<file path="config.mk">
export PLATFORM = ihp-sg13g2
export DESIGN_NAME = sram_ctrl
export DESIGN_NICKNAME = d
export VERILOG_FILES = /design/src/rtl/sram_ctrl_pkg.sv /design/src/rtl/sram_ctrl_timer.sv /design/src/rtl/sram_ctrl.sv
export SDC_FILE = /design/constraint.sdc
export NUM_CORES = 1
export LEC_CHECK = 0
export BUFFER_PORTS_ARGS = -buffer_cell sg13g2_buf_2
export CORE_MARGIN = 25
export CORE_UTILIZATION = 40
export CTS_CLUSTER_SIZE = 8
export DETAILED_ROUTE_END_ITERATION = 12
export PLACE_DENSITY = 0.69
export SLEW_MARGIN = 20
export SYNTH_ARGS = -nofsm -noshare
export SYNTH_HDL_FRONTEND = slang
export SYNTH_SLANG_ARGS = --single-unit
</file>
<file path="constraint.sdc">
create_clock -name clk_i -period 2.2 [get_ports clk_i]
set_clock_uncertainty 0.1 [all_clocks]
set_input_delay 0.44 -clock clk_i [delete_from_list [all_inputs] [get_ports clk_i]]
set_output_delay 0.44 -clock clk_i [all_outputs]
set_load 0.02 [all_outputs]
</file>
<file path="src/rtl/sram_ctrl_pkg.sv">
// Shared FSM state encoding, phase lengths and beat-search helper for the async SRAM controller.
package sram_ctrl_pkg;

   typedef enum logic [2:0] {
      IDLE,
      SETUP,
      STROBE,
      HOLD,
      RESP
   } state_e;

   localparam int SETUP_CYCLES = 1;
   localparam int HOLD_CYCLES  = 1;

   // Index of the lowest set bit of mask in [from, n), or -1 when there is none.
   function automatic int lowest_set(input logic [63:0] mask, input int from, input int n);
      int r = -1;
      for (int i = 63; i >= 0; i--) begin
         if (i >= from && i < n && mask[i]) r = i;
      end
      return r;
   endfunction

endpackage

</file>
<file path="src/rtl/sram_ctrl_timer.sv">
// STROBE-phase down-counter: load sets WAIT_CYCLES, done_o flags zero; 1 + WAIT_CYCLES cycles per load.
module sram_ctrl_timer #(
   parameter int WAIT_CYCLES = 1
) (
   input  logic clk_i,
   input  logic rst_i,
   input  logic load_i,
   input  logic en_i,
   output logic done_o
);

   logic [3:0] cnt_q;
   logic [3:0] cnt_d;

   always_comb begin
      cnt_d = cnt_q;
      if (load_i) begin
         cnt_d = 4'(WAIT_CYCLES);
      end else if (en_i && cnt_q != 4'd0) begin
         cnt_d = cnt_q - 4'd1;
      end
   end

   always_ff @(posedge clk_i) begin
      if (rst_i) begin
         cnt_q <= 4'd0;
      end else begin
         cnt_q <= cnt_d;
      end
   end

   assign done_o = (cnt_q == 4'd0);

endmodule

</file>
<file path="src/rtl/sram_ctrl.sv">
// Byte-serial async SRAM controller: BEATS*(WAIT_CYCLES+3)+1 cycle access, single outstanding request,
// response held until rsp_ready_i. SRAM_CTRL_BYTE_STRB_EN adds req_strb_i to skip disabled write bytes.
module sram_ctrl
   import sram_ctrl_pkg::*;
#(
   parameter int ADDR_W      = 14,
   parameter int DATA_W      = 32,
   parameter int WAIT_CYCLES = 1,
   localparam int BEATS      = DATA_W / 8,
   localparam int LB         = $clog2(BEATS)
) (
   input  logic                 clk_i,
   input  logic                 rst_i,
   input  logic                 req_valid_i,
   output logic                 req_ready_o,
   input  logic                 req_we_i,
   input  logic [ADDR_W-LB-1:0] req_addr_i,
   input  logic [DATA_W-1:0]    req_wdata_i,
`ifdef SRAM_CTRL_BYTE_STRB_EN
   input  logic [BEATS-1:0]     req_strb_i,
`endif
   output logic                 rsp_valid_o,
   input  logic                 rsp_ready_i,
   output logic [DATA_W-1:0]    rsp_rdata_o,
   output logic                 sram_cs_no,
   output logic                 sram_we_no,
   output logic                 sram_oe_no,
   output logic [ADDR_W-1:0]    sram_addr_o,
   output logic [7:0]           sram_wdata_o,
   output logic                 sram_wdata_oe_o,
   input  logic [7:0]           sram_rdata_i
);

   localparam int KW = (LB > 0) ? LB : 1;

   state_e                state_q, state_d;
   logic [KW-1:0]         k_q, k_d;
   logic                  we_q, we_d;
   logic [ADDR_W-LB-1:0]  waddr_q, waddr_d;
   logic [DATA_W-1:0]     wbuf_q, wbuf_d;
   logic [BEATS-1:0]      strb_q, strb_d;
   logic [DATA_W-1:0]     rdata_q, rdata_d;

   logic                  cs_n_q, cs_n_d;
   logic                  we_n_q, we_n_d;
   logic                  oe_n_q, oe_n_d;
   logic [ADDR_W-1:0]     addr_q, addr_d;
   logic [7:0]            wdata_q, wdata_d;
   logic                  wdata_oe_q, wdata_oe_d;
   logic                  rsp_valid_q, rsp_valid_d;
   logic                  req_ready_q, req_ready_d;

   logic                  timer_load;
   logic                  timer_en;
   logic                  timer_done;
   logic                  strobe_nxt;
   logic                  active_nxt;
   int                    nb;

   sram_ctrl_timer #(
      .WAIT_CYCLES(WAIT_CYCLES)
   ) u_timer (
      .clk_i (clk_i),
      .rst_i (rst_i),
      .load_i(timer_load),
      .en_i  (timer_en),
      .done_o(timer_done)
   );

   always_comb begin
      state_d    = state_q;
      k_d        = k_q;
      we_d       = we_q;
      waddr_d    = waddr_q;
      wbuf_d     = wbuf_q;
      strb_d     = strb_q;
      rdata_d    = rdata_q;
      timer_load = 1'b0;
      timer_en   = 1'b0;
      nb         = -1;

      unique case (state_q)
         IDLE: begin
            if (req_valid_i && req_ready_q) begin
               we_d    = req_we_i;
               waddr_d = req_addr_i;
               wbuf_d  = req_wdata_i;
               rdata_d = '0;
`ifdef SRAM_CTRL_BYTE_STRB_EN
               strb_d  = req_we_i ? req_strb_i : '1;
`else
               strb_d  = '1;
`endif
               // A write with no enabled byte has nothing to strobe and answers at once.
               nb = lowest_set(64'(strb_d), 0, BEATS);
               if (nb < 0) begin
                  state_d = RESP;
               end else begin
                  k_d     = KW'(nb);
                  state_d = SETUP;
               end
            end
         end
         SETUP: begin
            timer_load = 1'b1;
            state_d    = STROBE;
         end
         STROBE: begin
            if (timer_done) begin
               if (!we_q) rdata_d[{k_q, 3'b000} +: 8] = sram_rdata_i;
               state_d = HOLD;
            end else begin
               timer_en = 1'b1;
            end
         end
         HOLD: begin
            nb = lowest_set(64'(strb_q), int'(k_q) + 1, BEATS);
            if (nb < 0) begin
               state_d = RESP;
            end else begin
               k_d     = KW'(nb);
               state_d = SETUP;
            end
         end
         RESP: begin
            if (rsp_ready_i) state_d = IDLE;
         end
         default: state_d = IDLE;
      endcase

      // Pin values are decoded from the next state so every SRAM output leaves a flop.
      strobe_nxt  = (state_d == STROBE);
      active_nxt  = (state_d == SETUP) || (state_d == STROBE) || (state_d == HOLD);
      cs_n_d      = !strobe_nxt;
      we_n_d      = !(strobe_nxt && we_d);
      oe_n_d      = !(strobe_nxt && !we_d);
      wdata_oe_d  = active_nxt && we_d;
      addr_d      = addr_q;
      wdata_d     = wdata_q;
      if (state_d == SETUP) begin
         addr_d  = (ADDR_W'(waddr_d) << LB) | ADDR_W'(k_d);
         wdata_d = we_d ? wbuf_d[{k_d, 3'b000} +: 8] : 8'h00;
      end
      rsp_valid_d = (state_d == RESP);
      req_ready_d = (state_d == IDLE);
   end

   always_ff @(posedge clk_i) begin
      if (rst_i) begin
         state_q     <= IDLE;
         k_q         <= '0;
         we_q        <= 1'b0;
         waddr_q     <= '0;
         wbuf_q      <= '0;
         strb_q      <= '0;
         rdata_q     <= '0;
         cs_n_q      <= 1'b1;
         we_n_q      <= 1'b1;
         oe_n_q      <= 1'b1;
         addr_q      <= '0;
         wdata_q     <= '0;
         wdata_oe_q  <= 1'b0;
         rsp_valid_q <= 1'b0;
         req_ready_q <= 1'b0;
      end else begin
         state_q     <= state_d;
         k_q         <= k_d;
         we_q        <= we_d;
         waddr_q     <= waddr_d;
         wbuf_q      <= wbuf_d;
         strb_q      <= strb_d;
         rdata_q     <= rdata_d;
         cs_n_q      <= cs_n_d;
         we_n_q      <= we_n_d;
         oe_n_q      <= oe_n_d;
         addr_q      <= addr_d;
         wdata_q     <= wdata_d;
         wdata_oe_q  <= wdata_oe_d;
         rsp_valid_q <= rsp_valid_d;
         req_ready_q <= req_ready_d;
      end
   end

   assign req_ready_o     = req_ready_q;
   assign rsp_valid_o     = rsp_valid_q;
   assign rsp_rdata_o     = rdata_q;
   assign sram_cs_no      = cs_n_q;
   assign sram_we_no      = we_n_q;
   assign sram_oe_no      = oe_n_q;
   assign sram_addr_o     = addr_q;
   assign sram_wdata_o    = wdata_q;
   assign sram_wdata_oe_o = wdata_oe_q;

endmodule

</file>
-- After elaboration in Yosys (flattened, before gate mapping)
Cells that the tools add are included.
- $add $sub $neg: 3
- $lt $le $gt $ge: 5
- equality and inequality tests: 11
- shift-type cells: 3
- muxes and demuxes: 30
- bitwise gates (word level): 1
- reduce and logical (&&, ||, !) cells: 24
- operators with widths (cell ; number):
    32-bit two-way mux ; 10
    32-bit one-hot mux with 2 select lines ; 1
    32-bit bitwise mux ; 1
    32-bit by 1-bit < comparator with 1-bit output (second input constant) ; 1
    8-bit by 7-bit variable shift with 32-bit output (first input constant) ; 1
    32-bit by 6-bit variable part select with 8-bit output ; 1
    8-bit by 7-bit variable part select with 32-bit output ; 1
    12-bit two-way mux ; 2
    3-bit one-hot mux with 5 select lines ; 1
    14-bit by 2-bit OR with 14-bit output ; 1
    3-bit by 2-bit equality test with 1-bit output (second input constant) ; 4
    3-bit two-way mux ; 4
    1-bit logical AND ; 9
    8-bit two-way mux ; 1
    1-bit two-way mux ; 7
    5-bit negator with 7-bit output ; 1
    3-bit by 1-bit equality test with 1-bit output (second input constant) ; 2
    3-bit equality test (second input constant) ; 2
    1-bit by 3-bit greater-or-equal comparator with 1-bit output (first input constant) ; 2
    2-bit by 3-bit greater-or-equal comparator with 1-bit output (first input constant) ; 2
    3-bit logical NOT ; 2
    2-bit != test (second input constant) ; 3
    1-bit logical NOT ; 4
    4-bit logical NOT ; 1
    10 further kinds ; 13
- bits in registers: 115
- input port bits: 57
- output and inout port bits: 60
- word-level logic and storage cells: 94

-- Longest topological paths before layout
Gate-level depths: netlist of run 1.
- depth after elaboration: 15
- mapped depth: 10

-- By module
Synthesis of run 1 repeated with hierarchy kept, for this count alone.
- cell total of the unflattened synthesis: 499
- area, all modules: 8849.6 µm²
- modules (own cells, without submodules) (module ; instances ; cells each ; area an instance (µm²) ; sequential area each (µm²)):
    sram_ctrl ; 1 ; 478 ; 8479.5 ; 4996.9
    sram_ctrl_timer ; 1 ; 21 ; 370.1 ; 196.0

-- Worst setup path after synthesis of run 1
OpenSTA, ideal clock, no wires.
- path kind: flip-flop to flip-flop
- start: register rsp_valid_o (netlist name)
- end: register wdata_q[6] (netlist: sram_wdata_o[6])
- arrival: 1.103 ns
- path slack: 0.873 ns
- stages on the path, launching flop included: 9
- path buffers: 2
- period minus slack after synthesis: 1.327 ns
- cells stage by stage: dfrbpq_1 nand3b_1 buf_4 nor3_2 buf_8 a21oi_2 a221oi_1 nand3b_1 a21oi_1
- RTL lines (element ; line ; source):
    to (signal assigned) ; sram_ctrl.sv:177 ; wdata_q <= wdata_d;
    to (decl) ; sram_ctrl.sv:48 ; logic [7:0] wdata_q, wdata_d;

-- Worst setup path after layout of run 1
- start: register state_q[1]
- end: register addr_q[8] (netlist: sram_addr_o[8])
- cells in the longest elaborated chain, start to end: 3
- elaborated cells on any way between the ends: 12
- RTL lines (element ; line ; source):
    from (decl) ; sram_ctrl.sv:36 ; state_e state_q, state_d;
    from (signal assigned) ; sram_ctrl.sv:166 ; state_q <= state_d;
    3-bit equality test, or another cell as far along ; sram_ctrl.sv:82 ; unique case (state_q)
    3-bit one-hot mux with 5 select lines or 12-bit two-way mux (tied branches) ; sram_ctrl.sv:82 ;
    3-bit by 1-bit equality test with 1-bit output or 14-bit by 2-bit OR with 14-bit output (tied branches) ; sram_ctrl.sv:140, sram_ctrl.sv:141 ;
    to (signal assigned) ; sram_ctrl.sv:176 ; addr_q <= addr_d;
    to (decl) ; sram_ctrl.sv:47 ; logic [ADDR_W-1:0] addr_q, addr_d;
Several ways; a longest one is shown, not always the timed one.
A chain may end at the register's enable or synchronous reset.

==> flow_metrics.tcl, run 1 <==
set metrics [dict create \
    status "finished with violations" \
    violations "max-fanout violations" \
    cts_max_path_buffers 3 \
    worstPathArrival_ps 1960 \
    worst_pin_slew_ps 460.7 \
    cp-start-kind "flop" \
    syn_area_mm2 0.01060 \
    vias_per_cell 5.465 \
    path_clk_slew_ps 20 \
    pre_cts_ws_ps 330.8 \
    setup_tns_ps 0 \
    hold_class "in -> reg" \
    leakage_nw 827.4 \
    place.gp.congestion 0.5194 \
    ys_ff_latch 114 \
    cp-end-kind "flop" \
    power_w 0.006960 \
    grtUsageTotal 0.07097 \
    clock_latency_ps 380 \
    ff_latch_area_mm2 0.005585 \
    numClockSinks 114 \
    rsz0062_at_grt "no" \
    start_util 0.4115 \
    p_seq_frac 0.451 \
    core-area_mm2 0.02576 \
    wire_per_inst_um 25.62 \
    nFillCells 1467 \
    ctsRootBufferMaster "buf_8" \
    cts_tree "done" \
    power_density_mw_per_mm2 505.3 \
    ios 117 \
    synth.largest_area_cell "dfrbpq_1" \
    switchingPower_w 0.001422 \
    drt_iter0_drc 309 \
    antenna_found_initial 0 \
    fin_crit_sh 0.8251 \
    syn_area_per_cell_um2 16.99 \
    routed-wl-metal4_um 382 \
    pwr-share-clk 0.435 \
    wirelength_um 23590 \
    postCtsResizedCells 0 \
    die_width_um 212.8 \
    hold_path_depth 3 \
    htreeDepth 5 \
    num_antenna_cells 0 \
    grt_pass1_wl_um 36480 \
    drive_above_1_share 0.2030 \
    hold_viol 0 \
    nNetsFinal 966 \
    netSwitchingFraction 0.2043 \
    cp_max_fo 8 \
    ir_drop_uv 9805 \
    slew_viol_final 0 \
    syn_to_final_growth_pct 29.96 \
    timing.final.ws_setup_ps 384.8 \
    nWellTaps 0 \
    ant_nets 0 \
    die_h_um 212.8 \
    layout_common_cells "117 x buf_2, 114 x dfrbpq_1, 114 x tiehi, 97 x nand2_1, 76 x a21oi_1" \
    dp_hpwl_um 18330 \
    p_comb_frac 0.114 \
    synthTopCellsByArea "dfrbpq_1 53%, nand2_1 6.6%, a21oi_1 6.5%" \
    synthCells 624 \
    cts_hold_buf 0 \
    fmax_ghz 0.5509 \
    p_int_w 0.005538 \
    yosys_warnings 1 \
    drc 0 \
    r2r_cells 6 \
    post-route-min-period_ps 1815 \
    setup_viol 0 \
    grt_overflow 0 \
    grt_max_degree 17 \
    multi_input_area_mm2 0.004213 \
    slew_headroom 0.8163 \
    cts_buffers 49 \
    synth_top_area_frac 0.5269 \
    critical_path_class "reg -> reg" \
    wl_metal2_um 12830 \
    std_cell_rows 42 \
    wl_metal3_um 10370 \
    vias 5033 \
    port_buffers 116 \
    drt_pre_antenna_iters 4 \
    worstPathRequired_ps 2340 \
    final_common_cell "buf_2" \
    grt_pass1_vias 5326 \
    seq_area_frac_synth 0.5269 \
    cts_setup_buffers 0 \
    ys.flop_type "dfrbpq_1" \
    synth_cell_types 36 \
    die_area_mm2 0.04528 \
    drv_cap 0 \
    drv_fanout 1 \
]
==> layout make-up <==
type / count / area share
inverters: 16 / 0.006849
clock buffers: 49 / 0.1092
multi-input cells: 440 / 0.3058
repair buffers: 174 / 0.1071
flip-flops and latches: 114 / 0.4054
tie cells: 114 / 0.06006
clock inverters: 14 / 0.005532
==> state kept, by name (all words and copies together), names as in the netlist, 2 cells and up <==
name,flops
rsp_rdata_o,32
wbuf_q,32
sram_addr_o,14
waddr_q,12
sram_wdata_o,8
u_timer.cnt_q,4
k_q,2
state_q,2
==> final timing paths <==
kind                    from               to  slack, ps
max               state_q[1]   sram_addr_o[8]        380
min          req_wdata_i[29]       wbuf_q[29]        150
max reg2reg       state_q[1]   sram_addr_o[8]        380
min reg2reg  rsp_rdata_o[29]  rsp_rdata_o[29]        190
==> logic make-up after synthesis <==
group,after synthesis,share of synthesized area
AO/OA/AOI/OAI,141,0.1337
XOR/XNOR,1,0.001370
buffers and inverters,69,0.07498
flip-flops,114,0.5269
multiplexers,24,0.04194
other,1,0.0006848
AND/OR/NAND/NOR,274,0.2203
==> worst max-delay path, cell delays in order, from the launching register on <==
cell,delay [ps]
dfrbpq_1,240
nand3b_1,300
or2_2,250
o21ai_1,390
buf_1,230
nor2_1,60
nor3_1,110
==> power by group through the flow <==
| stage | combinational [W] | clock, W | sequential, W |
|---|---|---|---|
| after detailed placement | 0.000794 | 0 | 0.00316 |
| final | 0.000796 | 0.00303 | 0.00314 |
| after global placement | 0.000787 | 0 | 0.00315 |
| after floorplan | 0.000582 | 0 | 0.00318 |
| after CTS | 0.000799 | 0.00306 | 0.00314 |
| after global routing | 0.000895 | 0.00319 | 0.00315 |
==> routing by layer <==
layer | part of all wire | GRT usage | vias up
Metal5 | 0.00064 | 0 | -
Metal4 | 0.016 | 0 | 2
Metal3 | 0.44 | 0.1112 | 84
Metal2 | 0.54 | 0.1799 | 2251
Metal1 | - | - | 2696
==> metrics by stage <==
step / hold slack, ps / area, um2 / utilization / instances
after CTS: 122.6 / 13770 / 0.5348 / 921
final: 146.3 / 13770 / 0.5348 / 921
after floorplan: 178.1 / 11420 / - / 737
after global placement: 185.6 / 12190 / 0.4734 / 858
after global routing: 116.1 / 13770 / 0.5348 / 921
after detailed placement: 186.0 / 12190 / 0.4734 / 858
==> cell usage after synthesis (all sizes together), types with 2 or more instances <==
master and n:
a21oi 81, a221oi 8, a22oi 38, and2 21
and3 3, and4 2, buf 53, dfrbpq 114
inv 16, mux2 24, nand2 98, nand2b 20
nand3 22, nand3b 9, nor2 63, nor2b 5
nor3 18, o21ai 14, or2 2, or3 9
No activity file was read; power rests on OpenSTA's default activity.
==> inputs of run 2 (changes only) <==
- ABC_AREA: unset -> 1
- PLACE_DENSITY: 0.69 -> 0.7
- clock period: 2.2 -> 1.71 ns (I/O delays scaled with it)
==> run 2 against run 1 <==
The flow still finishes with violations (max-fanout violations). Hold slack got worse by 73 ps. Sequential share of layout area increased by 1.9 points. Via count shrank 7.6%.
==> flow_metrics.tcl, run 2 <==
set metrics [dict create \
    status "finished with violations" \
    violations "max-fanout violations" \
    p_int_w 0.007020 \
    worst_pin_slew_ps 242.5 \
    yosysMostFrequentCell "dfrbpq_1" \
    wirelength_um 21180 \
    setup_tns_ps 0 \
    nWellTaps 0 \
    synthCells 581 \
    grt_max_degree 17 \
    r2r_slack_ps 250 \
    fin_util 0.5669 \
    crit_chain "inv_1, nor3_2, nand2_2, nor2_2, nor2_2, nor2_2, inv_4, buf_1, nand2_1, a21oi_1" \
    power_density_mw_per_mm2 660.4 \
    critPathLaunch "state_q[1]" \
    drive_above_1_share 0.2188 \
    synth_top_area_frac 0.5870 \
    die_area_mm2 0.04171 \
    grt_pass1_wl_um 32490 \
    p_seq_frac 0.456 \
    num_antenna_cells 0 \
    crit_buf_inv 3 \
    leakage_nw 709.7 \
    p_comb_frac 0.098 \
    drt_iter0_drc 223 \
    rsz0062_at_grt "no" \
    ir_drop_uv 12390 \
    layout_common_cells "129 x buf_2, 114 x dfrbpq_1, 114 x tiehi, 108 x nand2_1, 66 x nor2_1" \
    wire_per_inst_um 23.40 \
    grt_overflow 0 \
    final_common_cell "buf_2" \
    ctsRootBufferMaster "buf_8" \
    ys.flop_type "dfrbpq_1" \
    antenna_found_initial 0 \
    cts_setup_buffers 0 \
    syn_area_per_cell_um2 16.38 \
    path_clk_slew_ps 20 \
    yosys_warnings 1 \
    cp-start-kind "flop" \
    fin_crit_sh 0.8515 \
    drv_fanout 1 \
    cts_max_path_buffers 3 \
    post-route-min-period_ps 1456 \
    port_buffers 116 \
    syn_to_final_growth_pct 38.37 \
    numClockSinks 114 \
    clock_latency_ps 370 \
    drt_pre_antenna_iters 4 \
    synth.largest_area_cell "dfrbpq_1" \
    hold_path_depth 3 \
    drc 0 \
    cts_buffers 49 \
    r2r_start "state_q[1]" \
    switchingPower_w 0.001673 \
    pwr-share-clk 0.446 \
    setup_viol 0 \
    htreeDepth 5 \
    hold_class "in -> reg" \
    critPathMaxStageDelay_ps 210 \
    critical_path_class "reg -> reg" \
    cp_slowest_cell "dfrbpq_1" \
    vias 4649 \
    slew_viol_final 0 \
    ys_ff_latch 114 \
    r2r_end "rsp_rdata_o[28]" \
    ios 117 \
    cts_hold_buf 0 \
    start_util 0.4097 \
    crit_top_cell "nor2_2" \
    cts_tree "done" \
    min_from "sram_rdata_i[4]" \
    path_delay_family "simple AND/OR/NAND/NOR gates" \
    grt_pass1_vias 4976 \
    syn_area_mm2 0.009515 \
    worstPathArrival_ps 1600 \
    synthTopCellsByArea "dfrbpq_1 59%, nand2_1 8.2%, o21ai_1 6.2%" \
    slew_headroom 0.9033 \
    power_w 0.008694 \
    synth_cell_types 26 \
    dp_hpwl_um 16360 \
    postCtsResizedCells 0 \
    worstPathRequired_ps 1850 \
    hold_viol 0 \
    drv_cap 0 \
    r2r_cells 10 \
    nFillCells 1307 \
    grtUsageTotal 0.06894 \
    netSwitchingFraction 0.1925 \
    cp-end-kind "flop" \
    die_h_um 204.2 \
    place.gp.congestion 0.5417 \
    worst_hold_path.endpoint "rsp_rdata_o[20]" \
    fmax_ghz 0.6868 \
    die_width_um 204.2 \
    seq_area_frac_synth 0.5870 \
    synthTopCellsByCount "114 x dfrbpq_1, 108 x nand2_1, 66 x nor2_1, 65 x o21ai_1, 53 x a21oi_1" \
    nNetsFinal 950 \
    core-area_mm2 0.02322 \
    pre_cts_ws_ps 91.44 \
    std_cell_rows 40 \
    timing.final.ws_setup_ps 254.0 \
    vias_per_cell 5.137 \
    ant_nets 0 \
    cp_max_fo 6 \
]
-- run 2: cell count changes in the layout (fill, tap and decap cells not counted), sizes merged, moves of 13 or more --
cell / delta
a22oi: -30
nor3: -13
a21oi: -27
mux2: -24
and2: -19
o21ai: +51
nand2b: +26
-- run 2: kinds of logic (layout without fill, tap and decap cells) --
kind of cell / Yosys count / count (layout) / share of synthesized area
and+or+nand+nor: 275 / 275 / 0.2338
AOI/OAI and AO/OA: 127 / 127 / 0.1232
buffers and inverters: 64 / 275 / 0.05530
DFF: 114 / 114 / 0.5870
other: 1 / 114 / 0.0007628
-- run 2: through the flow --
step | hold slack, ps | cells | area (um2)
after floorplan | 167.1 | 694 | 10330
after global placement | 181.1 | 842 | 11580
after detailed placement | 180.2 | 842 | 11580
after CTS | 57.84 | 905 | 13170
after global routing | 33.45 | 905 | 13170
final | 73.05 | 905 | 13170
-- run 2: how the worst max path moves through the flow --
| stage | to | slack [ps] | depth (start not counted) |
|---|---|---|---|
| 3_3_place_gp | sram_wdata_o[1] | 100 | 14 |
| 4_1_cts | sram_wdata_o[4] | 240 | 12 |
| 2_1_floorplan | sram_wdata_o[2] | 340 | 11 |
| 5_1_grt | sram_wdata_o[4] | 20 | 12 |
| 6_report | rsp_rdata_o[28] | 250 | 10 |
| 3_5_place_dp | sram_wdata_o[1] | 90 | 14 |
-- run 2: power by group through the flow --
stage                     sequential, W  clock (W)  combinational (W)
after global routing            0.00398    0.00407           0.000964
after floorplan                 0.00402          0           0.000513
after CTS                       0.00396    0.00392           0.000853
final                           0.00396    0.00388           0.000853
after global placement          0.00399          0           0.000838
after detailed placement        0.00399          0           0.000843
-- run 2: routing by layer --
| metal | wire (um) | up-vias | GRT usage | share of wire |
|---|---|---|---|---|
| Metal1 | - | 2515 | - | - |
| Metal2 | 10860 | 2054 | 0.1632 | 0.51 |
| Metal3 | 9839 | 80 | 0.1172 | 0.46 |
| Metal4 | 476 | 0 | 0 | 0.022 |
| Metal5 | 0 | - | 0 | 0 |
-- run 2: layout make-up --
| cell class | instances | area (um2) | area share |
|---|---|---|---|
| multi-input cells | 402 | 3397 | 0.2580 |
| flip-flops and latches | 114 | 5585 | 0.4242 |
| repair buffers | 184 | 1609 | 0.1222 |
| clock inverters | 14 | 76.20 | 0.005788 |
| clock buffers | 49 | 1504 | 0.1143 |
| tie cells | 114 | 827.4 | 0.06284 |
| inverters | 28 | 166.9 | 0.01268 |
-- run 2: worst reg2reg max path, stage delays in order, from the launching register on --
cell and delay, ps:
dfrbpq_1 210, inv_1 50, nor3_2 170, nand2_2 130, nor2_2 130, nor2_2 100, nor2_2 140, inv_4 60
buf_1 110, nand2_1 50, a21oi_1 70
==> inputs of run 3 (changes only) <==
--- a/config.mk
+++ b/config.mk
@@ -17,2 +17,3 @@
 export SYNTH_HDL_FRONTEND = slang
+export SYNTH_HIERARCHICAL = 1
 export SYNTH_SLANG_ARGS = --single-unit
--- a/constraint.sdc
+++ b/constraint.sdc
@@ -4,2 +4,2 @@
 set_output_delay 0.342 -clock clk_i [all_outputs]
-set_load 0.02 [all_outputs]
+set_load 0.01 [all_outputs]
==> run 3 against run 2 <==
The run still ends with max-fanout violations unresolved. Core utilization hardly changed. First-iteration DRC count is 17% lower. Flip-flop and latch count stayed put. Count of clock-buffer cells in the layout stayed put. Via count is 2.6% lower. Sequential share of layout area hardly changed. Maximum frequency is 5.7% lower. Critical endpoint is now rsp_rdata_o[5]. Largest cell class unchanged.
==> flow_metrics.tcl, run 3 <==
set metrics [dict create \
    status "finished with violations" \
    violations "max-fanout violations" \
    critical_path_class "reg -> reg" \
    cp_slowest_cell "o21ai_1" \
    ctsRootBufferMaster "buf_8" \
    synthTopCellsByArea "dfrbpq_1 59%, nand2_1 6.5%, o21ai_1 6.0%" \
    ir_drop_uv 20350 \
    cts_tree "done" \
    final_common_cell "buf_2" \
    cp-end-kind "flop" \
    vias 4528 \
    worst_pin_slew_ps 403.7 \
    rsz0062_at_grt "no" \
    hold_class "in -> reg" \
    slew_viol_final 0 \
    dp_hpwl_um 16400 \
    worstPathArrival_ps 1680 \
    path_clk_slew_ps 20 \
    crit_buf_inv 3 \
    vias_per_cell 5.105 \
    core-area_mm2 0.02322 \
    setup_tns_ps 0 \
    yosys_warnings 4 \
    synth_top_area_frac 0.5856 \
    grt_max_degree 17 \
    power_w 0.008618 \
    seq_area_frac_synth 0.5856 \
    synth.largest_area_cell "dfrbpq_1" \
    cts_setup_buffers 0 \
    grt_pass1_vias 4734 \
    leakage_nw 711.7 \
    cp-start-kind "flop" \
    slew_headroom 0.8390 \
    synthMuxAreaShare 0 \
    cts_max_path_buffers 3 \
    nWellTaps 0 \
    port_buffers 116 \
    grt_overflow 0 \
    fin_util 0.5671 \
    num_antenna_cells 0 \
    synthCells 569 \
    hold_viol 0 \
    die_width_um 204.4 \
    antenna_found_initial 0 \
    syn_to_final_growth_pct 38.08 \
    wire_per_inst_um 23.50 \
    synth-compound-area-share 0.1217 \
    std_cell_rows 40 \
    timing.final.ws_setup_ps 166.5 \
    power_density_mw_per_mm2 654.3 \
    crit_chain "nor2_2, nand3_1, inv_1, nor2b_2, nand2_2, inv_2, nor2_2, inv_2, o21ai_1, a22oi_1, nor2_1" \
    numClockSinks 114 \
    drv_cap 0 \
    layout_common_cells "121 x buf_2, 114 x dfrbpq_1, 114 x tiehi, 86 x nand2_1, 78 x nor2_1" \
    drive_above_1_share 0.2300 \
    ys_ff_latch 114 \
    place.gp.congestion 0.5242 \
    htreeDepth 5 \
    grtUsageTotal 0.06713 \
    synth_comb_area_leader "simple AND/OR/NAND/NOR gates" \
    ant_nets 0 \
    fmax_ghz 0.6479 \
    yosysMostFrequentCell "dfrbpq_1" \
    pre_cts_ws_ps 76.24 \
    ios 117 \
    syn_area_per_cell_um2 16.76 \
    start_util 0.4107 \
    synthXorXnorAreaFrac 0.001522 \
    ys.flop_type "dfrbpq_1" \
    cts_buffers 49 \
    wirelength_um 20840 \
    drt_pre_antenna_iters 4 \
    die_h_um 204.4 \
    drt_iter0_drc 186 \
    hold_slack_ps 97.38 \
    syn_area_mm2 0.009538 \
    synthTopCellsByCount "114 x dfrbpq_1, 86 x nand2_1, 78 x nor2_1, 63 x o21ai_1, 44 x nand2b_1" \
    clock_latency_ps 370 \
    synth_cell_types 29 \
    nNetsFinal 932 \
    setup_viol 0 \
    worstPathRequired_ps 1850 \
    critPathMaxStageDelay_ps 200 \
    cp_max_fo 8 \
    cts_hold_buf 0 \
    path_delay_family "simple AND/OR/NAND/NOR gates" \
    fin_crit_sh 0.9026 \
    drv_fanout 1 \
    synth_simple_gate_area_share 0.2310 \
    grt_pass1_wl_um 31510 \
    die_area_mm2 0.04179 \
    postCtsResizedCells 0 \
    drc 0 \
    post-route-min-period_ps 1543 \
]
run 3: changes by cell type in the layout (fill, tap and decap cells not counted), moves of 4 or more:
cell / change
a21oi_1: -16
nor2_1: +12
nor2b_2: +4
buf_1: -7
nor2b_1: +5
nand2_1: -22
a22oi_1: +14
nand3_1: -6
buf_2: -8
run 3: cells by family (layout without fill, tap and decap cells):
family / count (synthesis) / in the layout
and+or+nand+nor: 268 / 268
AOI/OAI and AO/OA: 123 / 123
DFF: 114 / 114
buffers and inverters: 61 / 267
other: 2 / 114
xor gates and xnor gates: 1 / 1
run 3: metrics by stage:
stage	area, um2	std cells
6_report	13170	887
5_1_grt	13170	887
4_1_cts	13160	886
3_5_place_dp	11580	823
3_3_place_gp	11580	823
2_1_floorplan	10350	681
run 3: routing by layer:
layer	wire (um)	vias to the layer above	track usage
Metal3	9180	65	0.1080
Metal5	0	-	0
Metal1	-	2475	-
Metal2	11230	1988	0.1668
Metal4	435	0	0
run 3: worst min-delay path, delay by kind of cell:
kind / cells / cell delay (ps)
buffers and inverters: 1 / 50
AOI/OAI and AO/OA: 1 / 60
and+or+nand+nor: 1 / 70
run 3: path summary, 6_finish.rpt:
path | start | depth (start not counted) | to | slack [ps]
worst max register to register | u_timer/cnt_q[0] | 11 | rsp_rdata_o[5] | 170
worst max-delay path | u_timer/cnt_q[0] | 11 | rsp_rdata_o[5] | 170
worst min-delay path | rsp_ready_i | 3 | rsp_valid_o | 100
worst min register to register | u_timer/cnt_q[3] | 2 | u_timer/cnt_q[3] | 190
run 3: power breakdown:
part	internal, W	switching [W]
clock	0.00279	0.00108
combinational	0.000312	0.000486
sequential	0.00390	0.0000511
run 3: final cells by class:
type | instances | area (um2)
clock inverter | 14 | 76.20
tie | 114 | 827.4
timing repair buffer | 175 | 1622
multi-input combinational | 392 | 3378
inverter | 29 | 177.8
fill | 1294 | 10050
clock buffer | 49 | 1504
sequential | 114 | 5585
